This design was run with a modified .lib file in place of the original IHP SG13G2 PDK's. Gate delays, capacitances and power were changed (see the excerpt below), so these are not the results of the original IHP SG13G2. The PDK's .lef, .gds and wire RC files are unchanged.

===== src/rtl/seq_shift_add_multiplier_pkg.sv =====
// Shared ALU definitions: default operand width and multiplier state encoding.
package seq_shift_add_multiplier_pkg;

  localparam int WIDTH_DEFAULT = 32;

  typedef enum logic [1:0] {
    ST_IDLE = 2'd0,
    ST_RUN  = 2'd1,
    ST_DONE = 2'd2
  } mult_state_t;

endpackage : seq_shift_add_multiplier_pkg


===== src/rtl/shift_right.sv =====
// Single-bit logical right shifter: inserts a caller-supplied MSB and
// exposes the bit that falls off the LSB end.
module shift_right #(
  parameter int WIDTH = 32
) (
  input  logic [WIDTH-1:0] i_data,
  input  logic             i_new_msb,
  output logic [WIDTH-1:0] o_data,
  output logic             o_shifted_lsb
);

  assign o_data        = {i_new_msb, i_data[WIDTH-1:1]};
  assign o_shifted_lsb = i_data[0];

endmodule : shift_right


===== src/rtl/seq_shift_add_multiplier.sv =====
// Sequential unsigned shift-and-add multiplier. One iteration per clock:
// conditionally add the multiplicand into the high half, then shift the
// {carry, hi, lo} chain right by one through two shift_right instances.
module seq_shift_add_multiplier
  import seq_shift_add_multiplier_pkg::*;
#(
  parameter int WIDTH = WIDTH_DEFAULT
) (
  input  logic             clk,
  input  logic             reset,
  input  logic             start,
  input  logic [WIDTH-1:0] A,
  input  logic [WIDTH-1:0] B,
  output logic             busy,
  output logic             done,
  output logic [WIDTH-1:0] product_hi,
  output logic [WIDTH-1:0] product_lo
);

  localparam int                CNT_W    = $clog2(WIDTH + 1);
  localparam logic [CNT_W-1:0]  LAST_CNT = CNT_W'(WIDTH - 1);
  localparam logic [CNT_W-1:0]  CNT_ONE  = CNT_W'(1);

  mult_state_t      r_state;
  logic [WIDTH-1:0] r_mcand;
  logic [WIDTH-1:0] r_hi;
  logic [WIDTH-1:0] r_lo;
  logic [CNT_W-1:0] r_count;
  logic             r_busy;
  logic             r_done;

  logic [WIDTH:0]   w_addend;
  logic [WIDTH:0]   w_sum;
  logic [WIDTH-1:0] w_hi_next;
  logic [WIDTH-1:0] w_lo_next;
  logic             w_hi_shifted_lsb;
  logic             w_lo_unused_lsb;

  // Select the multiplicand when the current multiplier bit is set, else add nothing.
  always_comb begin
    w_addend = {(WIDTH + 1){1'b0}};
    if (r_lo[0]) begin
      w_addend = {1'b0, r_mcand};
    end else begin
      w_addend = {(WIDTH + 1){1'b0}};
    end
  end

  // WIDTH+1-bit add keeps the carry so it can re-enter as the shifted-in MSB.
  assign w_sum = {1'b0, r_hi} + w_addend;

  shift_right #(.WIDTH(WIDTH)) u_shift_hi (
    .i_data        (w_sum[WIDTH-1:0]),
    .i_new_msb     (w_sum[WIDTH]),
    .o_data        (w_hi_next),
    .o_shifted_lsb (w_hi_shifted_lsb)
  );

  // The bit leaving the low half is the multiplier bit just consumed; it is not needed.
  shift_right #(.WIDTH(WIDTH)) u_shift_lo (
    .i_data        (r_lo),
    .i_new_msb     (w_hi_shifted_lsb),
    .o_data        (w_lo_next),
    .o_shifted_lsb (w_lo_unused_lsb)
  );

  // Control FSM and datapath registers; busy/done are registered alongside the state.
  always_ff @(posedge clk or posedge reset) begin
    if (reset) begin
      r_state <= ST_IDLE;
      r_mcand <= {WIDTH{1'b0}};
      r_hi    <= {WIDTH{1'b0}};
      r_lo    <= {WIDTH{1'b0}};
      r_count <= {CNT_W{1'b0}};
      r_busy  <= 1'b0;
      r_done  <= 1'b0;
    end else begin
      case (r_state)
        ST_IDLE: begin
          r_done <= 1'b0;
          if (start) begin
            r_mcand <= A;
            r_hi    <= {WIDTH{1'b0}};
            r_lo    <= B;
            r_count <= {CNT_W{1'b0}};
            r_busy  <= 1'b1;
            r_state <= ST_RUN;
          end else begin
            r_busy  <= 1'b0;
            r_state <= ST_IDLE;
          end
        end
        ST_RUN: begin
          r_hi    <= w_hi_next;
          r_lo    <= w_lo_next;
          r_count <= r_count + CNT_ONE;
          if (r_count == LAST_CNT) begin
            r_busy  <= 1'b0;
            r_done  <= 1'b1;
            r_state <= ST_DONE;
          end else begin
            r_busy  <= 1'b1;
            r_done  <= 1'b0;
            r_state <= ST_RUN;
          end
        end
        ST_DONE: begin
          r_busy  <= 1'b0;
          r_done  <= 1'b0;
          r_state <= ST_IDLE;
        end
        default: begin
          r_busy  <= 1'b0;
          r_done  <= 1'b0;
          r_state <= ST_IDLE;
        end
      endcase
    end
  end

  assign busy       = r_busy;
  assign done       = r_done;
  assign product_hi = r_hi;
  assign product_lo = r_lo;

endmodule : seq_shift_add_multiplier


===== config.mk =====
export PLATFORM = ihp-sg13g2
export DESIGN_NAME = seq_shift_add_multiplier
export DESIGN_NICKNAME = d
export VERILOG_FILES = /design/src/rtl/seq_shift_add_multiplier_pkg.sv /design/src/rtl/shift_right.sv /design/src/rtl/seq_shift_add_multiplier.sv
export SDC_FILE = /design/constraint.sdc
export NUM_CORES = 1
export LEC_CHECK = 0
export BUFFER_PORTS_ARGS = -buffer_cell sg13g2_buf_2
export CORE_UTILIZATION = 55
export CTS_CLUSTER_SIZE = 5
export DETAILED_ROUTE_END_ITERATION = 8
export LIB_FILES = /design/modified/sg13g2_stdcell_typ_1p20V_25C.lib
export MAX_ROUTING_LAYER = Metal4
export PLACE_DENSITY = 0.79
export SYNTH_ARGS = -nofsm -noshare
export SYNTH_HDL_FRONTEND = slang
export SYNTH_SLANG_ARGS = --single-unit

===== constraint.sdc =====
create_clock -name clk -period 3.21 [get_ports clk]
set_clock_uncertainty 0.15 [all_clocks]
set_input_delay 0 -clock clk [delete_from_list [all_inputs] [get_ports clk]]
set_output_delay 0 -clock clk [all_outputs]
set_load 0.05 [all_outputs]

===== ihp-sg13g2_excerpts/config.mk =====
# Some lines of ihp-sg13g2/config.mk
# The design's config.mk overrides what is set with ?=.
export DONT_USE_CELLS += \
sg13g2_lgcp_1 \
sg13g2_sighold \
sg13g2_slgcp_1 \
sg13g2_dfrbp_2
export IO_PLACER_V ?= Metal2
export IO_PLACER_H ?= Metal3
export MIN_ROUTING_LAYER    ?= Metal2
export MAX_ROUTING_LAYER    ?= Metal5

===== ihp-sg13g2_excerpts/tech.lef =====
# Some lines of ihp-sg13g2/lef/sg13g2_tech.lef
LAYER Metal1
  TYPE ROUTING ;
  DIRECTION HORIZONTAL ;
  PITCH 0.42 ;
  WIDTH 0.16 ;
END Metal1
LAYER Metal2
  TYPE ROUTING ;
  DIRECTION VERTICAL ;
  PITCH 0.48 ;
  WIDTH 0.20 ;
END Metal2
LAYER Metal3
  TYPE ROUTING ;
  DIRECTION HORIZONTAL ;
  PITCH 0.42 ;
  WIDTH 0.20 ;
END Metal3
LAYER Metal4
  TYPE ROUTING ;
  DIRECTION VERTICAL ;
  PITCH 0.48 ;
  WIDTH 0.20 ;
END Metal4
LAYER Metal5
  TYPE ROUTING ;
  DIRECTION HORIZONTAL ;
  PITCH 0.42 ;
  WIDTH 0.20 ;
END Metal5
# Some lines of ihp-sg13g2/lef/sg13g2_stdcell.lef
SITE CoreSite
  CLASS CORE ;
  SIZE 0.48 BY 3.78 ;
END CoreSite

===== ihp-sg13g2_excerpts/setRC.tcl =====
# Some lines of ihp-sg13g2/setRC.tcl
# Resistance in kohm and capacitance in pF, per um of wire. Final timing uses extracted values instead.
set_layer_rc -layer Metal2 -resistance 2.53519E-03 -capacitance 1.69121E-04
set_layer_rc -layer Metal3 -resistance 1.54329E-03 -capacitance 1.82832E-04
set_layer_rc -layer Metal4 -resistance 6.31424E-04 -capacitance 1.66454E-04
set_layer_rc -layer Metal5 -resistance 6.84051E-04 -capacitance 8.57431E-05
set_wire_rc -signal -resistance 2.07259E-03 -capacitance 1.73072E-04
set_wire_rc -clock -resistance 2.48603E-03 -capacitance 1.44812E-04

===== ihp-sg13g2_excerpts/modified/cells.lib =====
/* Modified .lib (not the original IHP SG13G2 values) */
/* Excerpt of the modified library that the flow read. Cells: for some kinds of gate, the type with
   the most instances after synthesis of the first run. Some cells of the worst setup path after
   synthesis of the first run are included. Some of that path's arcs have their delay table, with
   only the index points near the path's slews and loads. Of an arc's conditions, only those that
   set its delay on the path are kept. The other tables are samples, cut to their first index
   points. Other cells, attributes and tables are omitted. */
/* /design/modified/sg13g2_stdcell_typ_1p20V_25C.lib (modified) */
library (sg13g2_stdcell_typ_1p20V_25C) {
  delay_model : table_lookup;
  capacitive_load_unit (1,pf);
  leakage_power_unit : "1pW";
  time_unit : "1ns";
  voltage_unit : "1V";
  nom_voltage : 1.2;
  power_lut_template (POWER_7x7ds1) {
    variable_1 : input_transition_time;
    variable_2 : total_output_net_capacitance;
  }
  lu_table_template (TIMING_DELAY_7x7ds1) {
    variable_1 : input_net_transition;
    variable_2 : total_output_net_capacitance;
  }
  power_lut_template (passive_POWER_7x1ds1) {
    variable_1 : input_transition_time;
  }
  cell (sg13g2_a21oi_1) {
    area : 9.072;
    cell_leakage_power : 95.0159;
    pin (Y) {
      direction : "output";
      function : "!((A1*A2)+B1)";
    }
    pin (A1) {
      direction : "input";
      capacitance : 0.00382768;
    }
    pin (A2) {
      direction : "input";
      capacitance : 0.00387285;
    }
    pin (B1) {
      direction : "input";
      capacitance : 0.00365543;
    }
  }
  cell (sg13g2_a22oi_1) {
    area : 10.8486;
    pin (Y) {
      direction : "output";
      function : "!((A1*A2)+(B1*B2))";
      timing () {
        related_pin : "A1";
        timing_sense : negative_unate;
        timing_type : combinational;
        when : "(A2 * B1)";
        cell_fall (TIMING_DELAY_7x7ds1) {
          index_1 ("0.0966, 0.174, 0.3294");
          index_2 ("0.001, 0.0234");
          values ( \
            "0.0593472, 0.141733", \
            "0.075244, 0.170913", \
            "0.0976279, 0.217477" \
          );
        }
      }
    }
    pin (A1) {
      direction : "input";
      capacitance : 0.00394158;
    }
    pin (A2) {
      direction : "input";
      capacitance : 0.00393153;
    }
    pin (B1) {
      direction : "input";
      capacitance : 0.00385809;
    }
    pin (B2) {
      direction : "input";
      capacitance : 0.00382955;
    }
  }
  cell (sg13g2_and2_1) {
    area : 9.072;
    cell_leakage_power : 90.8226;
    pin (X) {
      direction : "output";
      function : "(A*B)";
      timing () {
        related_pin : "A";
        timing_sense : positive_unate;
        timing_type : combinational;
        cell_rise (TIMING_DELAY_7x7ds1) {
          index_1 ("0.0186, 0.0966");
          index_2 ("0.001, 0.0234, 0.039");
          values ( \
            "0.0510491, 0.104013, 0.137664", \
            "0.0758351, 0.129549, 0.163141" \
          );
        }
      }
    }
    pin (A) {
      direction : "input";
      capacitance : 0.0030765;
    }
    pin (B) {
      direction : "input";
      capacitance : 0.00306871;
    }
  }
  cell (sg13g2_buf_1) {
    area : 7.2576;
    cell_leakage_power : 55.1585;
    pin (X) {
      direction : "output";
      function : "A";
    }
    pin (A) {
      direction : "input";
      capacitance : 0.00282924;
    }
  }
  cell (sg13g2_buf_4) {
    area : 14.5152;
    pin (X) {
      direction : "output";
      function : "A";
      timing () {
        related_pin : "A";
        timing_sense : positive_unate;
        timing_type : combinational;
        cell_rise (TIMING_DELAY_7x7ds1) {
          index_1 ("0.0186, 0.0966");
          index_2 ("0.001, 0.0936");
          values ( \
            "0.0382659, 0.0790949", \
            "0.0607835, 0.102251" \
          );
        }
      }
    }
    pin (A) {
      direction : "input";
      capacitance : 0.00462769;
    }
  }
  cell (sg13g2_dfrbpq_1) {
    area : 48.9888;
    cell_leakage_power : 357.361;
    pin (Q) {
      direction : "output";
      function : "IQ";
      timing () {
        related_pin : "CLK";
        timing_sense : non_unate;
        timing_type : rising_edge;
        cell_rise (TIMING_DELAY_7x7ds1) {
          index_1 ("0.0186, 0.0966, 0.174");
          index_2 ("0.0648, 0.108");
          values ( \
            "0.252556, 0.342213", \
            "0.280984, 0.3707", \
            "0.300129, 0.389817" \
          );
        }
      }
    }
    pin (CLK) {
      direction : "input";
      capacitance : 0.00318513;
      internal_power () {
        rise_power (passive_POWER_7x1ds1) {
          index_1 ("0.0186, 0.0966, 0.174");
          values ( \
            "0.00806416, 0.00778216, 0.00780144" \
          );
        }
      }
    }
    pin (D) {
      direction : "input";
      capacitance : 0.00163256;
    }
    pin (RESET_B) {
      direction : "input";
      capacitance : 0.00584966;
    }
    ff (IQ,IQN) {
      clear : "RESET_B'";
      clocked_on : "CLK";
      next_state : "D";
    }
  }
  cell (sg13g2_inv_1) {
    area : 5.4432;
    cell_leakage_power : 40.322;
    pin (Y) {
      direction : "output";
      function : "!(A)";
      timing () {
        related_pin : "A";
        timing_sense : negative_unate;
        timing_type : combinational;
        cell_rise (TIMING_DELAY_7x7ds1) {
          index_1 ("0.0186, 0.0966");
          index_2 ("0.001, 0.0234, 0.039");
          values ( \
            "0.0164518, 0.0679175, 0.10251", \
            "0.0318667, 0.101903, 0.137874" \
          );
        }
      }
    }
    pin (A) {
      direction : "input";
      capacitance : 0.00341227;
    }
  }
  cell (sg13g2_mux2_1) {
    area : 18.144;
    cell_leakage_power : 96.0722;
    pin (X) {
      direction : "output";
      function : "(!S*A0)+(S*A1)";
      timing () {
        related_pin : "S";
        timing_sense : negative_unate;
        timing_type : combinational;
        when : "(A0 * !A1)";
        cell_rise (TIMING_DELAY_7x7ds1) {
          index_1 ("0.0186, 0.0966, 0.174");
          index_2 ("0.001, 0.0234, 0.039");
          values ( \
            "0.082049, 0.131211, 0.162226", \
            "0.105693, 0.154928, 0.185953", \
            "0.120397, 0.169614, 0.200583" \
          );
        }
      }
    }
    pin (A0) {
      direction : "input";
      capacitance : 0.00367033;
    }
    pin (A1) {
      direction : "input";
      capacitance : 0.00380769;
    }
    pin (S) {
      direction : "input";
      capacitance : 0.00666641;
    }
  }
  cell (sg13g2_nand2_1) {
    area : 7.2576;
    cell_leakage_power : 46.31;
    pin (Y) {
      direction : "output";
      function : "!(A*B)";
      internal_power () {
        related_pin : "B";
        rise_power (POWER_7x7ds1) {
          index_1 ("0.0186, 0.0966, 0.174");
          index_2 ("0.001, 0.0234");
          values ( \
            "0.00182224, 0.00196007", \
            "0.00167973, 0.0018329", \
            "0.00178841, 0.00177529" \
          );
        }
      }
    }
    pin (A) {
      direction : "input";
      capacitance : 0.00331882;
    }
    pin (B) {
      direction : "input";
      capacitance : 0.00342484;
    }
  }
  cell (sg13g2_nand4_1) {
    area : 10.8864;
    pin (Y) {
      direction : "output";
      function : "!(A*B*C*D)";
      timing () {
        related_pin : "A";
        timing_sense : negative_unate;
        timing_type : combinational;
        cell_fall (TIMING_DELAY_7x7ds1) {
          index_1 ("0.0966, 0.174, 0.3294");
          index_2 ("0.001, 0.0234");
          values ( \
            "0.0624629, 0.202126", \
            "0.0762773, 0.227059", \
            "0.0960488, 0.272118" \
          );
        }
      }
    }
    pin (A) {
      direction : "input";
      capacitance : 0.00330168;
    }
    pin (B) {
      direction : "input";
      capacitance : 0.00346189;
    }
    pin (C) {
      direction : "input";
      capacitance : 0.00348343;
    }
    pin (D) {
      direction : "input";
      capacitance : 0.00344924;
    }
  }
  cell (sg13g2_nor2_1) {
    area : 7.2576;
    cell_leakage_power : 43.1202;
    pin (Y) {
      direction : "output";
      function : "!(A+B)";
    }
    pin (A) {
      direction : "input";
      capacitance : 0.00307109;
    }
    pin (B) {
      direction : "input";
      capacitance : 0.00294825;
    }
  }
  cell (sg13g2_nor2_2) {
    area : 10.8864;
    pin (Y) {
      direction : "output";
      function : "!(A+B)";
      timing () {
        related_pin : "A";
        timing_sense : negative_unate;
        timing_type : combinational;
        cell_fall (TIMING_DELAY_7x7ds1) {
          index_1 ("0.0186, 0.0966");
          index_2 ("0.001, 0.0234");
          values ( \
            "0.0234084, 0.0503087", \
            "0.048401, 0.0910463" \
          );
        }
      }
    }
    pin (A) {
      direction : "input";
      capacitance : 0.00586135;
    }
    pin (B) {
      direction : "input";
      capacitance : 0.00566036;
    }
  }
  cell (sg13g2_o21ai_1) {
    area : 9.072;
    cell_leakage_power : 97.5128;
    pin (Y) {
      direction : "output";
      function : "!((A1+A2)*B1)";
      timing () {
        related_pin : "A1";
        timing_sense : negative_unate;
        timing_type : combinational;
        cell_rise (TIMING_DELAY_7x7ds1) {
          index_1 ("0.0186, 0.0966");
          index_2 ("0.001, 0.0234, 0.039");
          values ( \
            "0.0634994, 0.212446, 0.314435", \
            "0.0905809, 0.24323, 0.345488" \
          );
        }
      }
      internal_power () {
        related_pin : "B1";
        rise_power (POWER_7x7ds1) {
          index_1 ("0.0186, 0.0966, 0.174");
          index_2 ("0.001, 0.0234, 0.039");
          values ( \
            "0.00198506, 0.00258703, 0.00257809", \
            "0.00180529, 0.00231037, 0.00235605", \
            "0.00197909, 0.00214082, 0.00230064" \
          );
        }
      }
    }
    pin (A1) {
      direction : "input";
      capacitance : 0.00468645;
    }
    pin (A2) {
      direction : "input";
      capacitance : 0.00464343;
    }
    pin (B1) {
      direction : "input";
      capacitance : 0.00446139;
    }
  }
  cell (sg13g2_or2_1) {
    area : 9.072;
    cell_leakage_power : 73.5328;
    pin (X) {
      direction : "output";
      function : "(A+B)";
    }
    pin (A) {
      direction : "input";
      capacitance : 0.00237;
    }
    pin (B) {
      direction : "input";
      capacitance : 0.00220524;
    }
  }
  cell (sg13g2_or3_1) {
    area : 12.7008;
    pin (X) {
      direction : "output";
      function : "(A+B+C)";
      timing () {
        related_pin : "A";
        timing_sense : positive_unate;
        timing_type : combinational;
        cell_fall (TIMING_DELAY_7x7ds1) {
          index_1 ("0.0186, 0.0966");
          index_2 ("0.001, 0.0234");
          values ( \
            "0.0784494, 0.122666", \
            "0.0943841, 0.138692" \
          );
        }
      }
    }
    pin (A) {
      direction : "input";
      capacitance : 0.00249046;
    }
    pin (B) {
      direction : "input";
      capacitance : 0.00242652;
    }
    pin (C) {
      direction : "input";
      capacitance : 0.00230696;
    }
  }
  cell (sg13g2_xnor2_1) {
    area : 14.5152;
    cell_leakage_power : 149.971;
    pin (Y) {
      direction : "output";
      function : "!(A^B)";
      timing () {
        related_pin : "A";
        timing_sense : non_unate;
        timing_type : combinational;
        cell_rise (TIMING_DELAY_7x7ds1) {
          index_1 ("0.0186, 0.0966, 0.174");
          index_2 ("0.001, 0.0234, 0.039");
          values ( \
            "0.0299179, 0.102528, 0.151991", \
            "0.0450658, 0.120221, 0.169883", \
            "0.054476, 0.135502, 0.185594" \
          );
        }
      }
    }
    pin (A) {
      direction : "input";
      capacitance : 0.00803916;
    }
    pin (B) {
      direction : "input";
      capacitance : 0.00727628;
    }
  }
}

The following results are with the modified .lib, not the original.
* Yosys cells after proc, flatten, opt, wreduce, memory -nomap -nowiden
Index checks and enable logic that the tools add are counted.
Widths: inputs -> output; s select.
** Storage, ports and cells
- Register bits :: 106
- Bits in latches :: 0
- RAM bits :: 0
- Bits in read-only memories :: 0
- Input bits :: 67
- Output and inout bits :: 66
- Logic and storage cells :: 31
- Memories kept :: 0
** Cells by class
- $add $sub $neg :: 2
- Multiply operators :: 0
- Divide/modulo/power cells :: 0
- Magnitude comparators :: 0
- Equal/unequal tests :: 3
- Shifts and indexed selects :: 0
- Multiplexer cells :: 15
- Bitwise operators :: 0
- Reduce and logical (&&, ||, !) cells :: 4
** Operators by type and width (number)
- $pmux 32 s2 :: 2
- $mux 32 :: 3
- $add 32x33->33 :: 1
- $pmux 6 s2 :: 1
- $add 6x1->6 const B :: 1
- $eq 6x5->1 const B :: 1
- $mux 6 :: 1
- $mux 1 :: 5
- $pmux 2 s2 :: 1
- $reduce_and 2->1 :: 2
- $eq 2x1->1 const B :: 1
- $logic_not 2->1 :: 1
- $mux 2 :: 1
- $ne 2x2->1 const B :: 1
- $pmux 1 s2 :: 1
- $reduce_bool 2->1 :: 1

* Depth between registers and ports, before layout
Gate-level depths: netlist of the first run.
- Depth after elaboration :: 3
- Gate-level depth with buffers :: 17
- Depth with buffers taken out :: 12

* Cells and area by module
Synthesis of the first run repeated with hierarchy kept, for this count alone.
** Unflattened totals
- Cells, all modules :: 1024
- Area total of the unflattened synthesis :: 13638.4 um2
** Modules (own cells, without submodules)
- seq_shift_add_multiplier :: instances 1, cells each 958, area an instance 13159.4 um2, seq. area each 5094.8 um2
- shift_right :: instances 2, cells each 33, area an instance 239.5 um2, seq. area each 0.0 um2

* Least setup slack after synthesis of the first run
OpenSTA, ideal clock, no wires.
- Kind :: register -> register
- From :: register r_hi[1], in the netlist product_hi[1]
- To :: register r_hi[25], in the netlist product_hi[25]
- Setup time :: 0.093 ns
- Data arrival time :: 1.554 ns
- Required time :: 2.967 ns
- Path slack :: 1.413 ns
- Stages on the path, launching flop included :: 14
- Buffers on the path :: 1
- Period minus slack after synthesis :: 1.797 ns
- Path through :: dfrbpq_1 a22oi_1 o21ai_1 nand4_1 nand3_1 buf_4 a221oi_1 o21ai_1 a21oi_2 or3_1 mux2_1 nor2_2 o21ai_1 nand3_1
** On the way
- Longest elaborated chain between the ends :: 2
** Ends and longest elaborated chain
- from (decl) :: line seq_shift_add_multiplier.sv:26 : logic [WIDTH-1:0] r_hi;
- from (signal assigned) :: line seq_shift_add_multiplier.sv:72 : r_hi <= {WIDTH{1'b0}};
- from (signal assigned) :: line seq_shift_add_multiplier.sv:83 : r_hi <= {WIDTH{1'b0}};
- from (signal assigned) :: line seq_shift_add_multiplier.sv:94 : r_hi <= w_hi_next;
- $add 32x33->33 :: line seq_shift_add_multiplier.sv:50 : assign w_sum = {1'b0, r_hi} + w_addend;
- $pmux 32 s2 :: line seq_shift_add_multiplier.sv:78 : case (r_state)
No other way between the ends.
A chain may end at the register's enable or synchronous reset.

* Final worst setup path of the first run
- From :: register r_lo[0], in the netlist product_lo[0]
- To :: register r_hi[30], in the netlist product_hi[30]
** On the way
- Longest elaborated chain between the ends :: 3
** Ends and longest elaborated chain
- from (decl) :: line seq_shift_add_multiplier.sv:27 : logic [WIDTH-1:0] r_lo;
- from (signal assigned) :: line seq_shift_add_multiplier.sv:73 : r_lo <= {WIDTH{1'b0}};
- from (signal assigned) :: line seq_shift_add_multiplier.sv:95 : r_lo <= w_lo_next;
- $mux 32 :: line seq_shift_add_multiplier.sv:42 : if (r_lo[0]) begin
- $add 32x33->33 :: line seq_shift_add_multiplier.sv:50
- $pmux 32 s2 :: line seq_shift_add_multiplier.sv:78
No other way between the ends.

* Cells and area after synthesis of the first run, for the excerpt's cell types
** Instances and area
- o21ai_1 :: number 124, total area 1124.9 um2
- nand2_1 :: number 120, total area 870.9 um2
- dfrbpq_1 :: number 104, total area 5094.8 um2
- a21oi_1 :: number 69, total area 626.0 um2
- buf_1 :: number 56, total area 406.4 um2
- nor2_1 :: number 49, total area 355.6 um2
- xnor2_1 :: number 33, total area 479.0 um2
- mux2_1 :: number 30, total area 544.3 um2
- a22oi_1 :: number 20, total area 217.0 um2
- inv_1 :: number 19, total area 103.4 um2
- and2_1 :: number 15, total area 136.1 um2
- buf_4 :: number 11, total area 159.7 um2
- or2_1 :: number 8, total area 72.6 um2
- nand4_1 :: number 4, total area 43.5 um2
- nor2_2 :: number 3, total area 32.7 um2
- or3_1 :: number 2, total area 25.4 um2
- other types (21) :: number 204, total area 2340.6 um2
- all cells :: number 871, total area 12632.9 um2

* Cell delays on the worst setup path before layout of the first run
OpenSTA, ideal clock, no wires.
** Launch
- Kind :: register -> register
- Clock arrival at the launching flip-flop :: 0.0000 ns
** Arcs
- dfrbpq_1 :: pins CLK->Q, edges rise->rise, input slew 0.0000 ns, fanout 5, load 0.0686 pF, cell delay 0.2537 ns
- a22oi_1 :: pins A1->Y, edges rise->fall, input slew 0.2133 ns, fanout 2, load 0.0077 pF, cell delay 0.1112 ns
- o21ai_1 :: pins A1->Y, edges fall->rise, input slew 0.0824 ns, fanout 4, load 0.0132 pF, cell delay 0.1684 ns
- nand4_1 :: pins A->Y, edges rise->fall, input slew 0.1594 ns, fanout 2, load 0.0066 pF, cell delay 0.1110 ns
- nand3_1 :: pins B->Y, edges fall->rise, input slew 0.0962 ns, fanout 1, load 0.0048 pF, cell delay 0.0528 ns
- buf_4 :: pins A->X, edges rise->rise, input slew 0.0386 ns, fanout 5, load 0.0175 pF, cell delay 0.0513 ns
- a221oi_1 :: pins B2->Y, edges rise->fall, input slew 0.0192 ns, fanout 2, load 0.0074 pF, cell delay 0.0603 ns
- o21ai_1 :: pins A1->Y, edges fall->rise, input slew 0.0743 ns, fanout 6, load 0.0288 pF, cell delay 0.2695 ns
- a21oi_2 :: pins A1->Y, edges rise->fall, input slew 0.2974 ns, fanout 2, load 0.0105 pF, cell delay 0.1031 ns
- or3_1 :: pins A->X, edges fall->fall, input slew 0.0733 ns, fanout 2, load 0.0132 pF, cell delay 0.1138 ns
- mux2_1 :: pins S->X, edges fall->rise, input slew 0.0382 ns, fanout 1, load 0.0058 pF, cell delay 0.0986 ns
- nor2_2 :: pins A->Y, edges rise->fall, input slew 0.0314 ns, fanout 1, load 0.0046 pF, cell delay 0.0322 ns
- o21ai_1 :: pins A1->Y, edges fall->rise, input slew 0.0206 ns, fanout 1, load 0.0034 pF, cell delay 0.0799 ns
- nand3_1 :: pins A->Y, edges rise->fall, input slew 0.0676 ns, fanout 1, load 0.0016 pF, cell delay 0.0481 ns
** At the end point
- Data arrival time :: 1.5540 ns
- Required time :: 2.9674 ns
- Path slack :: 1.4134 ns

The following results are with the modified .lib, not the original.
==> qor.tcl, run 1 <==
set qor(synth_ff_type) {sg13g2_dfrbpq_1}
set qor(dp.final_hpwl_mm) 19.9
set qor(drt.antenna.violating_nets) 0
set qor(power_leakage_uw) 0.254
set qor(max_cap_violations) 0
set qor(fanout_violations) 1
set qor(power.net_switching_uw) 3290
set qor(route.final.wire_length_mm) 28.3
set qor(finalPower_uw) 7250
set qor(outcome) {finished, violations left}
set qor(clk_pin_slew_worst_paths_ns) 0.01
set qor(flops_latches_synth) 104
set qor(drt_iter0_drc) 613
set qor(worst_slew_pin_slew_ns) 0.371
set qor(finish.cell_count_without_fillers) 1125
set qor(postCtsHoldBufs) 92
set qor(floorplan.initialDensity_pct) 56.7
set qor(post_synth_instance_area_mm2) 0.0126
set qor(post_synth_xor_area_fraction_pct) 7.01
set qor(die_w_um) 187
set qor(worstSkewPairLatency_ns) 0.18
set qor(worst-setup-path-type) {flip-flop to flip-flop}
set qor(timing.critical_path.arrival_ns) 2.11
set qor(num_tap_cells) 0
set qor(power.clock.fraction_pct) 15.4
set qor(seq_area_frac_synth_pct) 40.3
set qor(max_clock_freq_mhz) 460
set qor(post-route-min-period_ns) 2.17
set qor(power-per-cell-area_mw_per_mm2) 454
set qor(post_synth_and_or_nand_nor_area_fraction_pct) 22.6
set qor(syn_area_per_cell_um2) 14.5
set qor(maxUsedRoutingLayer) {Metal4}
set qor(final-setup-viol-count) 0
set qor(dpl-instance-area_mm2) 0.0137
set qor(post-route-drc-count) 0
set qor(ys_top_cells_by_area) {sg13g2_dfrbpq_1, sg13g2_o21ai_1, sg13g2_nand2_1}
set qor(rsz_0062_raised_after_global_routing) {no}
set qor(synth_compound_area_share_pct) 18.7
set qor(synth.mux.area_fraction_pct) 4.47
set qor(grt-ovfl-total) 0
set qor(startpoint_types) {flip-flop}
set qor(tns_ns) 0
set qor(combPwrFrac_pct) 50.0
set qor(filler_cell_count) 997
set qor(core-area_mm2) 0.0223
set qor(flow.area_growth_from_synthesis_pct) 26.4
set qor(detail_route.wl_per_cell_um) 25.1
set qor(stdcell_area_mm2) 0.0160
set qor(cts_tree) {done}
set qor(combinational_family_with_the_most_area_after_synthesis) {simple AND/OR/NAND/NOR gates}
set qor(power.share.sequential_pct) 34.6
set qor(route.vias.total) 6899
set qor(route.metal4.wl_mm) 1.67
set qor(power.ir.vdd_worst_mv) 8.22
set qor(synth_cells) 871
set qor(routabilityCongestion) 0.613
set qor(dp_cells) 1008
set qor(critical_path.max_fanout) 8
set qor(critPathRequiredTime_ns) 3.15
set qor(power.share.switching_pct) 45.3
set qor(synth_area_leader_cell) {sg13g2_dfrbpq_1}
set qor(route.detailed.vias_per_inst) 6.13
set qor(final_hold_viol_count) 0
set qor(grt.total_usage_pct) 15.2
set qor(dr.pass1.iters) 5
set qor(maxSlewHeadroom_pct) 85.2
set qor(cts_setup_buffers) 0
set qor(ys_types) 37
set qor(final_min_period_over_clock_period_pct) 67.7
set qor(intPower_uw) 3970
set qor(ioPinCount) 133
set qor(metal2Wirelength_mm) 14.9
set qor(n_antenna_cell) 0
set qor(cts_num_sinks) 104
set qor(synth_fp_nets) 938
set qor(postCtsResizedCells) 0
set qor(grt_max_degree) 17
set qor(vias_in_the_first_global_route) 6769
set qor(route.metal3.wl_mm) 11.7
set qor(hold_crit_path_type) {primary input to flip-flop}
set qor(chipHeight_um) 187
set qor(final_nets) 1186
set qor(clock_h_tree_levels) 4
set qor(share_of_post_route_cells_with_drive_strength_above_1_pct) 14.4
set qor(yosysWarnings) 1
set qor(maxSlewViolCount) 0
set qor(die-area_mm2) 0.0348
set qor(post-synth-top-area-fraction_pct) 40.3
set qor(tritoncts.num_buffers) 17
set qor(critical_path.endpoint_type) {flip-flop}
set qor(grt_pass1_wl_mm) 44.6
set qor(placement.io_buffers) 132
set qor(antenna_found_initial) 0
set qor(clockRootBuffer) {sg13g2_buf_8}
set qor(placementRows) 39
set qor(failed_checks) {max-fanout violations}
set qor(clk_path_buf_depth) 2
[per-stage QoR]
step / hold WS [ns] / setup WS, ns / utilization (%)
floorplan: -0.0687 / 1.33 / -
global placement: -0.0335 / 1.12 / 61.4
detailed placement: -0.0309 / 1.05 / 61.4
CTS: 0.00184 / 1.04 / 71.7
global route: 0.0121 / 0.842 / 71.7
finish: 0.0112 / 1.04 / 71.7
[power by group through the flow]
stage / Sequential [uW] / Combinational (uW) / Clock (uW)
after floorplan: 2850 / 2440 / 0
after global placement: 2500 / 3430 / 0
after detailed placement: 2510 / 3490 / 0
after CTS: 2510 / 3580 / 1130
after global routing: 2590 / 3930 / 1180
final: 2510 / 3620 / 1120
[synthesized netlist by cell type, types with 3 or more instances]
library cell and count:
sg13g2_and2_1 15, sg13g2_buf_2 6, sg13g2_or4_1 4, sg13g2_xor2_1 28, sg13g2_xnor2_1 33, sg13g2_buf_8 6, sg13g2_nor3_1 18, sg13g2_a21oi_1 69
sg13g2_nand3b_1 6, sg13g2_nand4_1 4, sg13g2_nor2_1 49, sg13g2_inv_1 19, sg13g2_and3_1 7, sg13g2_a221oi_1 6, sg13g2_nand2_1 120, sg13g2_o21ai_1 124
sg13g2_dfrbpq_1 104, sg13g2_mux2_1 30, sg13g2_or2_1 8, sg13g2_buf_1 56, sg13g2_nand3_1 32, sg13g2_nand2b_1 12, sg13g2_nor2b_1 44, sg13g2_nor2_2 3
sg13g2_a21o_1 21, sg13g2_nor4_1 3, sg13g2_a22oi_1 20, sg13g2_buf_4 11
[critical path, stage by stage, from the launching register on]
cell,delay (ns)
sg13g2_dfrbpq_1,0.17
sg13g2_buf_1,0.10
sg13g2_buf_1,0.10
sg13g2_buf_1,0.09
sg13g2_buf_1,0.10
sg13g2_buf_1,0.10
sg13g2_nand2_1,0.09
sg13g2_xnor2_1,0.09
sg13g2_nor4_2,0.19
sg13g2_nand2_1,0.08
sg13g2_nor2_1,0.07
sg13g2_a221oi_1,0.10
sg13g2_a21o_2,0.15
sg13g2_a22oi_1,0.07
sg13g2_o21ai_1,0.09
sg13g2_o21ai_1,0.16
sg13g2_a21oi_1,0.08
sg13g2_or4_1,0.12
[cell families after synthesis]
family	after synthesis
buf+inv	99
compound gates	243
xor+xnor	61
simple gates	333
flops	104
mux	31
[area by class of cell]
class / count / area [um2] / share of cell area, %
multi-input combinational: 668 / 6670 / 41.7
sequential: 104 / 5090 / 31.9
timing repair buffer: 308 / 3310 / 20.7
clock buffer: 17 / 749 / 4.69
inverter: 20 / 111 / 0.693
clock inverter: 8 / 43.5 / 0.273
[layer usage]
layer	vias to the layer above	global-route usage [%]
Metal5	-	-
Metal4	0	0.528
Metal3	257	16.0
Metal2	3107	28.9
Metal1	3535	-
[final timing paths]
check	from	endpoint	slack (ns)	cells past startpoint
setup / recovery	product_lo[0]$_DFFE_PP0P_	product_hi[30]$_DFFE_PP0P_	1.04	17
hold / removal	A[11]	r_mcand[11]$_DFFE_PP0P_	0.01	3
setup reg to reg	product_lo[0]$_DFFE_PP0P_	product_hi[30]$_DFFE_PP0P_	1.04	17
hold reg to reg	r_count[3]$_DFFE_PP0P_	r_count[3]$_DFFE_PP0P_	0.07	2
max in group asynchronous	reset	product_lo[15]$_DFFE_PP0P_	2.24	7
min in group asynchronous	reset	r_mcand[2]$_DFFE_PP0P_	0.13	3
[sequential cells by signal, indices dropped and copies added, names as in the netlist]
name,count
product_lo,32
done,1
r_count,6
product_hi,32
r_state,1
r_mcand,32
[layout by cell type, fill, tap and decap left out, types with 30 or more instances in the layout]
cell type               n
sg13g2_xnor2_1         33
sg13g2_nor2_1          49
sg13g2_buf_2          132
sg13g2_nand3_1         32
sg13g2_mux2_1          30
sg13g2_dlygate4sd3_1   92
sg13g2_nand2_1        120
sg13g2_dfrbpq_1       104
sg13g2_nor2b_1         44
sg13g2_o21ai_1        124
sg13g2_a21oi_1         69
sg13g2_buf_1           84
(Power assumes the default switching activity.)
==> run 2: changes to the inputs <==
CORE_UTILIZATION = 52   (was 55)
PLACE_DENSITY = 0.78   (was 0.79)
clock period = 1.93 ns   (was 3.21 ns; I/O delays follow)
The following results are with the modified .lib, not the original.
==> run 2 against run 1 <==
  * The flow still finishes with violations (max-fanout violations)
  * Fmax increased by 20%
  * Flip-flop and latch count unchanged
  * Cell count increased by 1.9%
  * Worst setup slack got worse by 0.91 ns
  * Die area increased by 4.7%
  * Sequential power increased by 68%
  * Non-clock buffer count increased by 21
  * Sequential share of layout area decreased by 0.37 points
  * Hold slack got worse by 0.0041 ns
  * First-iteration DRC count decreased by 3.1%
  * Critical path type unchanged
==> qor.tcl, run 2 (same netlist as run 1, synthesis figures left out) <==
set qor(chipHeight_um) 191
set qor(worstSkewPairLatency_ns) 0.17
set qor(hold_crit_path_type) {primary input to flip-flop}
set qor(maxSlewViolCount) 0
set qor(route.final.wire_length_mm) 29.8
set qor(vias_in_the_first_global_route) 6901
set qor(post-route-drc-count) 0
set qor(critPathRequiredTime_ns) 1.85
set qor(core-area_mm2) 0.0235
set qor(share_of_post_route_cells_with_drive_strength_above_1_pct) 15.5
set qor(max_clock_freq_mhz) 555
set qor(route.detailed.vias_per_inst) 6.14
set qor(dp_cells) 1028
set qor(grt.total_usage_pct) 14.9
set qor(startpoint_types) {flip-flop}
set qor(post-route-min-period_ns) 1.80
set qor(n_antenna_cell) 0
set qor(power_leakage_uw) 0.281
set qor(failed_checks) {max-fanout violations}
set qor(final_hold_viol_count) 0
set qor(flow.area_growth_from_synthesis_pct) 28.0
set qor(clk_path_buf_depth) 2
set qor(critical_path.endpoint_type) {flip-flop}
set qor(outcome) {finished, violations left}
set qor(worst-setup-path-type) {flip-flop to flip-flop}
set qor(crit_chain) {nor2_2, nor4_2, nor4_2, nand3_1, buf_2, a21o_1, a221oi_1, a21o_2, a22oi_1, o21ai_1, o21ai_1, and3_1, or4_1}
set qor(antenna_found_initial) 0
set qor(layout.cells.most_common) {sg13g2_buf_2}
set qor(timing.critical_path.arrival_ns) 1.73
set qor(dr.pass1.iters) 5
set qor(num_tap_cells) 0
set qor(gr-usage-metal4_pct) 0.428
set qor(placement.io_buffers) 132
set qor(routing_usage_on_metal3_pct) 15.7
set qor(layer_with_the_highest_usage_after_global_routing) {Metal2}
set qor(drt_iter0_drc) 594
set qor(tritoncts.num_buffers) 17
set qor(power.ir.vdd_worst_mv) 26.7
set qor(routabilityCongestion) 0.639
set qor(fanout_violations) 1
set qor(cts_num_sinks) 104
set qor(maxSlewHeadroom_pct) 87.8
set qor(die-area_mm2) 0.0364
set qor(grt_pass1_wl_mm) 46.1
set qor(crit_cells) 13
set qor(die_w_um) 191
set qor(detail_route.wl_per_cell_um) 26.0
set qor(clockRootBuffer) {sg13g2_buf_8}
set qor(worst_slew_pin_slew_ns) 0.305
set qor(grt_max_degree) 17
set qor(layout.cells.most_common_list) {sg13g2_buf_2, sg13g2_o21ai_1, sg13g2_nand2_1}
set qor(critical_path.n_buffers_inverters) 1
set qor(ioPinCount) 133
set qor(critPathMaxStageDelay_ns) 0.19
set qor(power-per-cell-area_mw_per_mm2) 762
set qor(register_to_register_setup_slack_ns) 0.13
set qor(slowest_stage) {sg13g2_dfrbpq_1}
set qor(finish.cell_count_without_fillers) 1146
set qor(min_path_cells) 3
set qor(route.vias.total) 7033
set qor(max_cap_violations) 0
set qor(placementRows) 40
set qor(grt.metal2_usage_pct) 28.4
set qor(final-setup-viol-count) 0
set qor(final_min_period_over_clock_period_pct) 93.4
set qor(post-route-util_pct) 68.8
set qor(final_nets) 1207
set qor(worst_r2r_path_depth) 13
set qor(cts_tree) {done}
set qor(critical_path.max_fanout) 7
set qor(floorplan.initialDensity_pct) 53.7
set qor(critical_path.top_delay_family) {simple AND/OR/NAND/NOR gates}
set qor(grt-ovfl-total) 0
set qor(clock_h_tree_levels) 4
set qor(drt.antenna.violating_nets) 0
set qor(dp.final_hpwl_mm) 20.2
set qor(clk_pin_slew_worst_paths_ns) 0.02
## run 2: where the power goes
group	total (uW)	internal [uW]	switching, uW
combinational	6240	2300	3940
clock	1880	1130	752
sequential	4210	3260	957
total	12300	6690	5650
## run 2: per-stage QoR
stage	instance area (um2)	power [uW]	setup WS, ns	setup TNS (ns)	hold slack [ns]
6_report	16200	12300	0.127	0	0.00712
5_1_grt	16200	13100	-0.00421	-0.00421	0.00134
4_1_cts	16100	12100	0.0673	0	0.00147
3_5_place_dp	13800	10100	0.106	0	-0.0244
3_3_place_gp	13800	9980	0.164	0	-0.0298
2_1_floorplan	12600	8810	0.0498	0	-0.0687
## run 2: timing repair
action | 4_1_cts | 5_1_grt
resized for setup | 0 | 7
setup buffers | 0 | 3
hold buffers | 89 | 1
endpoints found under the hold margin | 65 | 1
setup endpoints to repair | 0 | 8
## run 2: cell type report
cell class / instances / area [um2]
Clock buffer: 17 / 749
Inverter: 20 / 111
Multi-Input combinational cell: 668 / 6700
Fill cell: 1093 / 7340
Timing Repair Buffer: 329 / 3470
Clock inverter: 8 / 43.5
Sequential cell: 104 / 5100
## run 2: tightest hold or removal path, stage by stage
cell and delay, ns:
sg13g2_dlygate4sd3_1 0.19, sg13g2_buf_2 0.03, sg13g2_mux2_1 0.05
## run 2: worst paths after layout
check	startpoint	end
worst max-delay path	product_hi[5]$_DFFE_PP0P_	product_hi[30]$_DFFE_PP0P_
worst min-delay path	A[19]	r_mcand[19]$_DFFE_PP0P_
worst max register to register	product_hi[5]$_DFFE_PP0P_	product_hi[30]$_DFFE_PP0P_
worst min register to register	r_count[3]$_DFFE_PP0P_	r_count[3]$_DFFE_PP0P_
max in group asynchronous	reset	r_mcand[27]$_DFFE_PP0P_
min in group asynchronous	reset	r_mcand[8]$_DFFE_PP0P_
## run 2: layer usage
metal / wire length, um / up-vias
Metal5: 0 / -
Metal2: 16000 / 3207
Metal1: - / 3596
Metal4: 1350 / 0
Metal3: 12400 / 230
==> run 3: changes to the inputs <==
CORE_UTILIZATION = 53   (was 52)
PLACE_DENSITY = 0.79   (was 0.78)
SYNTH_HIERARCHICAL = 1   (was not set)
The following results are with the modified .lib, not the original.
==> run 3 against run 2 <==
  * Fmax decreased by 5.8%
  * Critical endpoint is now product_hi[18]$_DFFE_PP0P_
  * Core utilization decreased by 1.0 points
  * Count of clock-buffer cells in the layout is the same
  * Cell count up 11%
  * Critical path depth up 19
  * Sequential power shrank 2%
  * Power grew 7.8%
  * The run still ends with max-fanout violations unresolved
  * Non-clock buffer count rose by 53
  * Largest power group unchanged
  * First-iteration DRC count decreased by 0.51%
==> qor.tcl, run 3 <==
set qor(post-route-drc-count) 0
set qor(power.ir.vdd_worst_mv) 16.3
set qor(critPathMaxStageDelay_ns) 0.14
set qor(post_synth_instance_area_mm2) 0.0136
set qor(route.detailed.vias_per_inst) 6.23
set qor(die_w_um) 195
set qor(clock_h_tree_levels) 4
set qor(yosysWarnings) 5
set qor(critical_path.max_fanout) 6
set qor(clockRootBuffer) {sg13g2_buf_8}
set qor(dpl-instance-area_mm2) 0.0146
set qor(grt_pass1_wl_mm) 48.5
set qor(share_of_post_route_cells_with_drive_strength_above_1_pct) 13.9
set qor(route.final.wire_length_mm) 31.3
set qor(rsz_0062_raised_after_global_routing) {yes}
set qor(outcome) {finished, violations left}
set qor(timing.critical_path.arrival_ns) 1.85
set qor(post-route-min-period_ns) 1.91
set qor(hold_crit_path_type) {primary input to flip-flop}
set qor(worst_slew_pin_slew_ns) 0.379
set qor(slowest_stage) {sg13g2_dfrbpq_1}
set qor(crit_cells) 32
set qor(clk_pin_slew_worst_paths_ns) 0.02
set qor(critical_path.endpoint_type) {flip-flop}
set qor(grt_max_degree) 17
set qor(reg2reg_to) {product_hi[18]$_DFFE_PP0P_}
set qor(failed_checks) {max-fanout violations}
set qor(register_area_mm2) 0.00509
set qor(max_clock_freq_mhz) 522
set qor(tritoncts.num_buffers) 17
set qor(dr.pass1.iters) 7
set qor(detail_route.wl_per_cell_um) 24.5
set qor(final-setup-viol-count) 0
set qor(max_cap_violations) 0
set qor(grt.total_usage_pct) 14.6
set qor(register_to_register_setup_slack_ns) 0.02
set qor(layout.cells.most_common) {sg13g2_buf_2}
set qor(tns_ns) 0
set qor(drt_iter0_drc) 591
set qor(syn_area_per_cell_um2) 13.3
set qor(place_ws_ns) 0.0403
set qor(crit_path_start) {r_mcand[16]$_DFFE_PP0P_}
set qor(core-area_mm2) 0.0254
set qor(cts_num_sinks) 104
set qor(stdcell_area_mm2) 0.0172
set qor(worst-setup-path-type) {flip-flop to flip-flop}
set qor(cts_tree) {done}
set qor(final_hold_viol_count) 0
set qor(multiInputGateArea_mm2) 0.00709
set qor(postLayoutSetupSlackWorst_ns) 0.0160
set qor(critical_path.n_buffers_inverters) 25
set qor(dp.final_hpwl_mm) 21.9
set qor(routabilityCongestion) 0.732
set qor(finalPower_uw) 13300
set qor(route.vias.total) 7948
set qor(chipHeight_um) 195
set qor(synth_fp_nets) 1090
set qor(cpMostUsedCell) {sg13g2_buf_1}
set qor(critical_path.top_delay_family) {buffers and inverters}
set qor(layout.cells.most_common_list) {sg13g2_buf_2, sg13g2_buf_1, sg13g2_o21ai_1}
set qor(vias_in_the_first_global_route) 7610
set qor(critPathRequiredTime_ns) 1.87
set qor(post-route-util_pct) 67.7
set qor(clk_path_buf_depth) 2
set qor(filler_cell_count) 1203
set qor(placementRows) 42
set qor(placement.io_buffers) 132
set qor(synth_cells) 1023
set qor(ioPinCount) 133
set qor(final_nets) 1337
set qor(num_tap_cells) 0
set qor(flow.area_growth_from_synthesis_pct) 26.1
set qor(power_leakage_uw) 0.307
set qor(final_min_period_over_clock_period_pct) 99.2
set qor(critical_path.reg2reg.startpoint) {r_mcand[16]$_DFFE_PP0P_}
set qor(floorplan.initialDensity_pct) 53.7
set qor(fanout_violations) 1
set qor(drt.antenna.violating_nets) 0
set qor(antenna_found_initial) 0
set qor(n_antenna_cell) 0
set qor(maxSlewViolCount) 0
set qor(die-area_mm2) 0.0382
set qor(grt-ovfl-total) 0
set qor(worst_r2r_path_depth) 32
set qor(startpoint_types) {flip-flop}
set qor(power-per-cell-area_mw_per_mm2) 773
set qor(maxSlewHeadroom_pct) 84.9
set qor(worstSkewPairLatency_ns) 0.17
set qor(endpoint_of_the_worst_setup_timing_path) {product_hi[18]$_DFFE_PP0P_}
==> run 3: final cells by class <==
cell class / count / area share (%)
Multi-Input combinational cell: 705 / 41.3
Sequential cell: 104 / 29.6
Timing Repair Buffer: 382 / 22.6
Clock buffer: 17 / 4.36
Inverter: 60 / 1.90
Clock inverter: 8 / 0.253
==> run 3: worst min-delay path by stage <==
stage,endpoint,depth (start not counted),startpoint,slack [ns]
3_3_place_gp,r_mcand[24]$_DFFE_PP0P_,3,A[24],-0.03
2_1_floorplan,r_mcand[12]$_DFFE_PP0P_,2,A[12],-0.07
3_5_place_dp,r_mcand[29]$_DFFE_PP0P_,3,A[29],-0.03
5_1_grt,r_mcand[25]$_DFFE_PP0P_,4,A[25],0.002
6_report,r_mcand[28]$_DFFE_PP0P_,4,A[28],0.01
4_1_cts,r_mcand[7]$_DFFE_PP0P_,3,A[7],0.0001
==> run 3: worst min-delay path, stage by stage <==
cell and delay (ns):
sg13g2_dlygate4sd3_1 0.20, sg13g2_buf_2 0.04, sg13g2_nand2_1 0.03, sg13g2_o21ai_1 0.04
==> run 3: report_power, final <==
part           switching, uW  internal [uW]
registers                871           3240
logic                   4590           2730
clock network            734           1130
==> run 3: stage by stage <==
step | hold slack, ns | cells
floorplan | -0.0687 | 1023
global placement | -0.0336 | 1127
detailed placement | -0.0298 | 1127
CTS | 0.000145 | 1242
global route | 0.00213 | 1276
finish | 0.0115 | 1276
==> run 3: layer usage <==
layer   vias up  track usage (%)  wire (um)
Metal4        0            0.475       2160
Metal1     3993                -          -
Metal3      358             15.9      13400
Metal5        -                -          0
Metal2     3597             27.1      15700
==> run 3: what timing repair did <==
item,4_1_cts,5_1_grt
resized for setup,0,10
endpoints found under the setup margin,0,6
hold endpoints to repair,70,2
hold buffers,90,2
setup buffers,0,32
